===== src/rtl/adv7393_fetch_sched_pkg.sv =====
// ---------------------------------------------------------------------------
// adv7393_fetch_sched_pkg
// Shared types, constants and window/address helpers for the ADV7393
// line-fetch scheduler and its slot tracker.
//   LineActInterval_t  : [start, stop) active-line window
//   SchedState_t       : scheduler FSM states
//   frame_align_center : vertically centred window of a frame in a standard
//   frame_base         : byte base of the front or back frame buffer
//   line_offset        : byte offset of a line inside a frame buffer
// ---------------------------------------------------------------------------
package adv7393_fetch_sched_pkg;

  localparam int          LINES_CNT_W       = $clog2(625);
  localparam logic [31:0] LINE_STEP         = 32'h1000;
  localparam int          PIXELS_PER_SYMBOL = 4;

  // Black level (Y=0x10, Cb/Cr=0x80) the output stage drives for blank slots
  localparam logic [15:0] blank_val         = 16'h1080;

  typedef struct packed {
    logic [31:0] start;
    logic [31:0] stop;
  } LineActInterval_t;

  typedef enum logic [2:0] {
    IDLE,
    CALC,
    ISSUE,
    WAIT,
    BLANK
  } SchedState_t;

  // A frame taller than the standard is clipped to the standard's lines,
  // starting at the top; otherwise it is centred with the odd line at the bottom.
  function automatic LineActInterval_t frame_align_center(
    input logic [31:0] active_lines,
    input logic [31:0] lines
  );
    LineActInterval_t r;
    if (lines > active_lines) begin
      r.start = 32'd0;
      r.stop  = active_lines;
    end else begin
      r.start = (active_lines - lines) >> 1;
      r.stop  = r.start + lines;
    end
    return r;
  endfunction

  function automatic logic [31:0] frame_base(
    input logic [31:0] base,
    input logic        sel,
    input logic [31:0] lines,
    input logic [31:0] step
  );
    return sel ? (base + lines * step) : base;
  endfunction

  function automatic logic [31:0] line_offset(
    input logic [31:0] idx,
    input logic [31:0] start,
    input logic [31:0] step
  );
    return (idx - start) * step;
  endfunction

endpackage


===== src/rtl/adv7393_fetch_sched_slot.sv =====
// ---------------------------------------------------------------------------
// adv7393_slot_tracker
// Ping-pong line-buffer slot bookkeeping: ready/blank flags per slot and the
// write-slot pointer.
//   aclk, aresetn  : clock, asynchronous active-low reset
//   set_i          : mark slot wr_slot as filled (and advance the pointer)
//   blank_i        : with set_i, the filled line is blank
//   wr_rst_i       : force the write pointer back to slot 0 (frame boundary)
//   release_i[1:0] : output stage frees a slot
//   slot_ready_o   : slot holds a line for the output stage
//   slot_blank_o   : slot's line is blank
//   wr_slot_o      : slot the next serviced line goes into
// ---------------------------------------------------------------------------
module adv7393_slot_tracker (
  input  logic       aclk,
  input  logic       aresetn,
  input  logic       set_i,
  input  logic       blank_i,
  input  logic       wr_rst_i,
  input  logic [1:0] release_i,
  output logic [1:0] slot_ready_o,
  output logic [1:0] slot_blank_o,
  output logic       wr_slot_o
);

  logic [1:0] ready_q, ready_d;
  logic [1:0] blank_q, blank_d;
  logic       wr_slot_q, wr_slot_d;

  always_comb begin
    ready_d   = ready_q;
    blank_d   = blank_q;
    wr_slot_d = wr_slot_q;
    for (int i = 0; i < 2; i++) begin
      // A fill landing in the same cycle as a release of that slot wins
      if (set_i && (wr_slot_q == 1'(i))) begin
        ready_d[i] = 1'b1;
        blank_d[i] = blank_i;
      end else if (release_i[i]) begin
        ready_d[i] = 1'b0;
        blank_d[i] = 1'b0;
      end
    end
    // The frame-boundary rewind overrides the post-fill toggle
    if (wr_rst_i) begin
      wr_slot_d = 1'b0;
    end else if (set_i) begin
      wr_slot_d = ~wr_slot_q;
    end
  end

  always_ff @(posedge aclk or negedge aresetn) begin
    if (!aresetn) begin
      ready_q   <= 2'b00;
      blank_q   <= 2'b00;
      wr_slot_q <= 1'b0;
    end else begin
      ready_q   <= ready_d;
      blank_q   <= blank_d;
      wr_slot_q <= wr_slot_d;
    end
  end

  assign slot_ready_o = ready_q;
  assign slot_blank_o = blank_q;
  assign wr_slot_o    = wr_slot_q;

endmodule


===== src/rtl/adv7393_fetch_sched.sv =====
// ---------------------------------------------------------------------------
// adv7393_fetch_sched
// Line-fetch scheduler for the ADV7393 output path. Each line request either
// issues one AXI line-read command into a ping-pong slot or marks the slot
// blank when the line lies outside the vertically centred active window.
// The front/back frame-buffer select is latched only at frame start.
//
// Optional feature macro: ADV7393_SCHED_STATS_EN adds underrun_cnt
// (saturating) and lines_fetched (wrapping) counters, cleared on frame_start.
//
// Ports:
//   aclk, aresetn          : clock, asynchronous active-low reset
//   cfg_base/lines/line_len/active_lines : buffer and frame geometry
//   fb_sel_req, frame_start : buffer select request, frame boundary pulse
//   line_req, line_idx     : next-line request and its active-line index
//   cmd_valid/ready/addr/beats/slot : read command handshake to the reader
//   rd_done                : reader finished writing the slot
//   slot_ready, slot_blank, slot_release : slot status / free from output
//   fb_sel                 : frame buffer in use
//   underrun               : pulse when a line request is dropped
// ---------------------------------------------------------------------------
module adv7393_fetch_sched #(
  parameter int          LINES_CNT_W       = $clog2(625),
  parameter logic [31:0] LINE_STEP         = 32'h1000,
  parameter int          PIXELS_PER_SYMBOL = 4,
  parameter int          SLOTS             = 2
) (
  input  logic                   aclk,
  input  logic                   aresetn,
  input  logic [31:0]            cfg_base,
  input  logic [31:0]            cfg_lines,
  input  logic [31:0]            cfg_line_len,
  input  logic [31:0]            cfg_active_lines,
  input  logic                   fb_sel_req,
  input  logic                   frame_start,
  input  logic                   line_req,
  input  logic [LINES_CNT_W-1:0] line_idx,
  output logic                   cmd_valid,
  input  logic                   cmd_ready,
  output logic [31:0]            cmd_addr,
  output logic [15:0]            cmd_beats,
  output logic                   cmd_slot,
  input  logic                   rd_done,
  output logic [1:0]             slot_ready,
  output logic [1:0]             slot_blank,
  input  logic [1:0]             slot_release,
  output logic                   fb_sel,
  output logic                   underrun
`ifdef ADV7393_SCHED_STATS_EN
  ,
  output logic [15:0]            underrun_cnt,
  output logic [15:0]            lines_fetched
`endif
);

  import adv7393_fetch_sched_pkg::*;

  // The slot tracker is a hard ping-pong pair
  if (SLOTS != 2) begin : g_slots_chk
    $error("adv7393_fetch_sched: SLOTS must be 2");
  end

  SchedState_t            state_q;
  logic [LINES_CNT_W-1:0] idx_q;
  logic                   cmd_valid_q;
  logic [31:0]            cmd_addr_q;
  logic [15:0]            cmd_beats_q;
  logic                   cmd_slot_q;
  logic                   fb_sel_q;
  logic                   underrun_q;
  logic                   wr_rst_pend_q;

  LineActInterval_t       win_c;
  logic [31:0]            idx_ext_c;
  logic                   in_win_c;
  logic [31:0]            addr_c;
  logic                   wr_slot;
  logic                   slot_busy_c;
  logic                   drop_c;
  logic                   to_idle_c;
  logic                   set_c;
  logic                   blank_c;
  logic                   wr_rst_c;

  function automatic logic [15:0] beats_of(input logic [31:0] len);
    return 16'(len / PIXELS_PER_SYMBOL);
  endfunction

  // Window and address are combinational off the captured index and
  // registered at the end of CALC; LINE_STEP is a power of two so the
  // multiplies collapse to shifts.
  always_comb begin
    win_c     = frame_align_center(cfg_active_lines, cfg_lines);
    idx_ext_c = 32'(idx_q);
    in_win_c  = (idx_ext_c >= win_c.start) && (idx_ext_c < win_c.stop);
    addr_c    = frame_base(cfg_base, fb_sel_q, cfg_lines, LINE_STEP)
              + line_offset(idx_ext_c, win_c.start, LINE_STEP);
  end

  // A frame_start seen in IDLE rewinds the pointer in the same edge, so the
  // occupancy check must look at slot 0 rather than the stale pointer.
  always_comb begin
    slot_busy_c = slot_ready[frame_start ? 1'b0 : wr_slot];
    drop_c      = line_req && ((state_q != IDLE) || slot_busy_c);
    to_idle_c   = ((state_q == WAIT) && rd_done) || (state_q == BLANK);
    // Blank fills are committed on entry to BLANK so they appear two
    // cycles after the request, like the command.
    set_c       = ((state_q == CALC) && !in_win_c) || ((state_q == WAIT) && rd_done);
    blank_c     = (state_q == CALC);
    wr_rst_c    = frame_start && (state_q == IDLE);
    if (to_idle_c && (wr_rst_pend_q || frame_start)) begin
      wr_rst_c = 1'b1;
    end
  end

  always_ff @(posedge aclk or negedge aresetn) begin
    if (!aresetn) begin
      state_q       <= IDLE;
      idx_q         <= '0;
      cmd_valid_q   <= 1'b0;
      cmd_addr_q    <= 32'd0;
      cmd_beats_q   <= 16'd0;
      cmd_slot_q    <= 1'b0;
      fb_sel_q      <= 1'b0;
      underrun_q    <= 1'b0;
      wr_rst_pend_q <= 1'b0;
    end else begin
      underrun_q <= drop_c;

      if (frame_start) begin
        fb_sel_q <= fb_sel_req;
      end

      if (to_idle_c) begin
        wr_rst_pend_q <= 1'b0;
      end else if (frame_start && (state_q != IDLE)) begin
        wr_rst_pend_q <= 1'b1;
      end

      case (state_q)
        IDLE: begin
          if (line_req && !slot_busy_c) begin
            idx_q   <= line_idx;
            state_q <= CALC;
          end
        end
        CALC: begin
          if (in_win_c) begin
            cmd_addr_q  <= addr_c;
            cmd_beats_q <= beats_of(cfg_line_len);
            cmd_slot_q  <= wr_slot;
            cmd_valid_q <= 1'b1;
            state_q     <= ISSUE;
          end else begin
            state_q <= BLANK;
          end
        end
        ISSUE: begin
          if (cmd_ready) begin
            cmd_valid_q <= 1'b0;
            state_q     <= WAIT;
          end
        end
        WAIT: begin
          if (rd_done) begin
            state_q <= IDLE;
          end
        end
        BLANK: begin
          state_q <= IDLE;
        end
        default: begin
          state_q <= IDLE;
        end
      endcase
    end
  end

`ifdef ADV7393_SCHED_STATS_EN
  logic [15:0] underrun_cnt_q;
  logic [15:0] lines_fetched_q;

  always_ff @(posedge aclk or negedge aresetn) begin
    if (!aresetn) begin
      underrun_cnt_q  <= 16'd0;
      lines_fetched_q <= 16'd0;
    end else if (frame_start) begin
      underrun_cnt_q  <= 16'd0;
      lines_fetched_q <= 16'd0;
    end else begin
      if (drop_c && (underrun_cnt_q != 16'hFFFF)) begin
        underrun_cnt_q <= underrun_cnt_q + 16'd1;
      end
      if (cmd_valid_q && cmd_ready) begin
        lines_fetched_q <= lines_fetched_q + 16'd1;
      end
    end
  end

  assign underrun_cnt  = underrun_cnt_q;
  assign lines_fetched = lines_fetched_q;
`endif

  adv7393_slot_tracker u_slots (
    .aclk         (aclk),
    .aresetn      (aresetn),
    .set_i        (set_c),
    .blank_i      (blank_c),
    .wr_rst_i     (wr_rst_c),
    .release_i    (slot_release),
    .slot_ready_o (slot_ready),
    .slot_blank_o (slot_blank),
    .wr_slot_o    (wr_slot)
  );

  assign cmd_valid = cmd_valid_q;
  assign cmd_addr  = cmd_addr_q;
  assign cmd_beats = cmd_beats_q;
  assign cmd_slot  = cmd_slot_q;
  assign fb_sel    = fb_sel_q;
  assign underrun  = underrun_q;

endmodule


===== config.mk =====
export PLATFORM = ihp-sg13g2
export DESIGN_NAME = adv7393_fetch_sched
export DESIGN_NICKNAME = d
export VERILOG_FILES = /design/src/rtl/adv7393_fetch_sched_pkg.sv /design/src/rtl/adv7393_fetch_sched_slot.sv /design/src/rtl/adv7393_fetch_sched.sv
export SDC_FILE = /design/constraint.sdc
export NUM_CORES = 1
export LEC_CHECK = 0
export BUFFER_PORTS_ARGS = -buffer_cell sg13g2_buf_4
export CAP_MARGIN = 5
export CORE_AREA = 24 24 224 227
export CTS_BUF_LIST = sg13g2_buf_8 sg13g2_buf_16
export CTS_CLUSTER_DIAMETER = 80
export DETAILED_ROUTE_END_ITERATION = 10
export DIE_AREA = 0 0 248 251
export GPL_ROUTABILITY_DRIVEN = 0
export PLACE_DENSITY = 0.91
export SLEW_MARGIN = 30
export SYNTH_ARGS = -nofsm -noshare
export SYNTH_HDL_FRONTEND = slang
export SYNTH_SLANG_ARGS = --single-unit

===== constraint.sdc =====
create_clock -name aclk -period 5.43 [get_ports aclk]
set_clock_uncertainty 0.15 [all_clocks]
set_input_delay 0.2715 -clock aclk [delete_from_list [all_inputs] [get_ports aclk]]
set_output_delay 0.2715 -clock aclk [all_outputs]
set_load 0.01 [all_outputs]

==> impl_metrics.yaml <==
yosys:
  ys_types: 39
  synth_top_cell_area_share_pct: 14.7
  synthTopCellsByCount: "o21ai_1, nand2_1, nor2_1"
  yosysTopAreaCell: "dfrbpq_1"
  syn_area_per_cell_um2: 11.6
  synth_area_leaders: "dfrbpq_1, xnor2_1, o21ai_1"
  ys_seq_elements: 71
  syn_nets: 2180
  syn_inst: 2033
  netlist_area_um2: 23600
  ys_seq_area_share_pct: 14.7
  synth_ff_type: "dfrbpq_1"
  synth.most_common_cell: "o21ai_1"
  ys.warnings.count: 1
power_and_ir_drop:
  finalPower_w: 0.00396
  powerDensity_nw_per_um2: 154
  irDropWorstVdd_mv: 3.94
  leakage_nw: 1060
detailed_routing:
  num_vias: 15000
  drt.antenna.violating_nets: 0
  drcViolationCount: 0
  drt_iter0_drc: 1317
  first_pass_iters: 5
  drt-vias-per-instance: 7.08
  routed_wl_mm: 57.4
  wl_per_cell_um: 27.1
die:
  initial_core_util_pct: 59.0
  die_x_um: 248
  die_area_um2: 62200
  coreArea_um2: 40000
  pin_count: 203
  nWellTaps: 0
  die_y_um: 251
  rows: 53
global_routing:
  grt_pass1_wl_mm: 88.2
  grt_overflow: 0
  grt_pass1_vias: 13500
  grtUsageTotal_pct: 11.6
  antenna_found_initial: 0
  grt_max_degree: 17
cells_and_area:
  nNetsFinal: 2256
  area_delta_synth_final_pct: 8.91
  nFillCells: 2126
  multi_input_area_um2: 17100
  drive_above_1_share_pct: 11.6
  n_antenna_cell: 0
  seq_area_um2: 3480
  stdcell_count: 2116
  design_area_um2: 25700
place:
  dp.cells: 2072
  dp.final_hpwl_mm: 47.6
  place_area_um2: 24600
  io_buffers: 186
timing:
  finalMaxSlewViolations: 0
  setup_viol: 0
  min_period_ns: 4.98
  clock.fmax_mhz: 201
  final_hold_viol_count: 0
  tns_ns: 0
  post-route-period-util_pct: 91.7
  drv_fanout: 1
  worst_pin_slew_ns: 0.478
  grt_setup_unrepaired: "no"
  max_slew_margin_pct: 80.9
status:
  violations: "max-fanout violations"
  status: "finished, violations left"
setup_path:
  r2r-end: "cmd_addr[31]"
  reg2reg_slack_ns: 1.23
  critPathRequiredTime_ns: 5.45
  worstSetupPathType: "in -> reg"
  reg2reg_depth: 22
  cp-end-kind: "flop"
  crit_start: "cfg_active_lines[0]"
  r2r-start: "idx_q[0]"
  start_kind: "input pin"
  crit_path_end: "cmd_addr[30]"
  worstPathArrival_ns: 5.00
  path_max_fanout: 8
min_path:
  hp-class: "in -> reg"
  hold_start: "line_idx[4]"
  hold_depth: 3
job:
  max-cap-violations: 0
clock_tree:
  clock_sinks: 71
  clock_latency_ns: 0.30
  cts.clk_slew.worst_paths_ns: 0.03
  cts.htree.levels: 4
  numCtsBuffers: 17
  cts-root-buf: "buf_8"
  post_cts_resized: 0
  cts_tree: "done"
  clock_path_buffers: 2
-- per-stage QoR --
step / setup slack, ns / util [%] / hold WS (ns)
floorplan: 1.38 / - / 0.147
global placement: 0.384 / 61.5 / 0.143
detailed placement: 0.244 / 61.5 / 0.148
CTS: 0.532 / 63.8 / 0.00340
global route: 0.0694 / 64.2 / -0.00259
finish: 0.449 / 64.2 / 0.0196
-- where the power goes --
group / switching [W] / internal [W] / total (W)
sequential: 0.000128 / 0.00105 / 0.00118
clock: 0.000189 / 0.000445 / 0.000634
combinational: 0.00118 / 0.000968 / 0.00214
-- placed cells by master (no fill, tap or decap), types with 55 or more instances in the layout --
cell type  count
nor2_1       163
mux2_1        77
inv_1         98
buf_4        188
and2_1        55
xnor2_1      123
o21ai_1      180
a221oi_1      64
nand2_1      168
nor3_1        78
a21oi_1      120
dfrbpq_1      71
nand3_1      100
buf_1        102
nand2b_1      62
-- state kept, by name, summed over array words and instances (netlist names) --
signal	cells
u_slots.wr_slot_o	1
underrun	1
idx_q	10
u_slots.slot_blank_o	2
cmd_valid	1
wr_rst_pend_q	1
state_q	3
fb_sel	1
u_slots.slot_ready_o	2
cmd_addr	32
cmd_beats	16
cmd_slot	1
-- logic make-up (layout without fill, tap and decap cells) --
group	after synthesis	count (layout)	synth area share, %
DFF	71	71	14.7
muxes	77	77	5.92
AOI/OAI and AO/OA	466	466	20.7
buffers and inverters	348	431	12.8
and+or+nand+nor	896	896	35.1
xor gates and xnor gates	175	175	10.8
-- how the worst min path moves through the flow --
stage / to / slack, ns
after floorplan: cmd_valid / 0.15
after global placement: cmd_valid / 0.14
after detailed placement: cmd_valid / 0.15
after CTS: cmd_addr[0] / 0.003
after global routing: cmd_beats[5] / -0.003
final: idx_q[4] / 0.02
-- layer usage --
layer / track usage (%) / vias to the layer above / routed length, µm
Metal5: 0 / - / 33
Metal4: 0.331 / 10 / 4510
Metal3: 16.4 / 888 / 23300
Metal2: 31.6 / 6824 / 29500
Metal1: - / 7257 / -
-- critical path, cell delays in order --
cell and delay (ns):
buf_4 0.08, nand2b_2 0.12, buf_1 0.17, and3_2 0.22, or4_1 0.23, and4_1 0.29, o21ai_1 0.16, a22oi_1 0.27
buf_1 0.23, a21o_1 0.13, nand4_1 0.19, a221oi_1 0.23, and3_1 0.23, o21ai_1 0.16, a221oi_1 0.35, or3_1 0.20
a21oi_1 0.08, nor4_2 0.16, or4_1 0.13, a22oi_1 0.10, a21oi_2 0.16, nand3b_1 0.32, buf_2 0.20, buf_2 0.15
mux2_1 0.15
-- repair_timing --
| item | 4_1_cts | 5_1_grt |
|---|---|---|
| setup buffers | 0 | 0 |
| hold buffers | 7 | 11 |
| hold endpoints to repair | 7 | 12 |
-- area by class of cell --
type                       count  area share (%)
clock buffer                  17            2.92
clock inverter                 9           0.191
inverter                      90            1.91
multi-input combinational   1614            66.5
sequential                    71            13.5
timing repair buffer         315            14.9
Note: power is estimated with default switching activity, not from simulation.
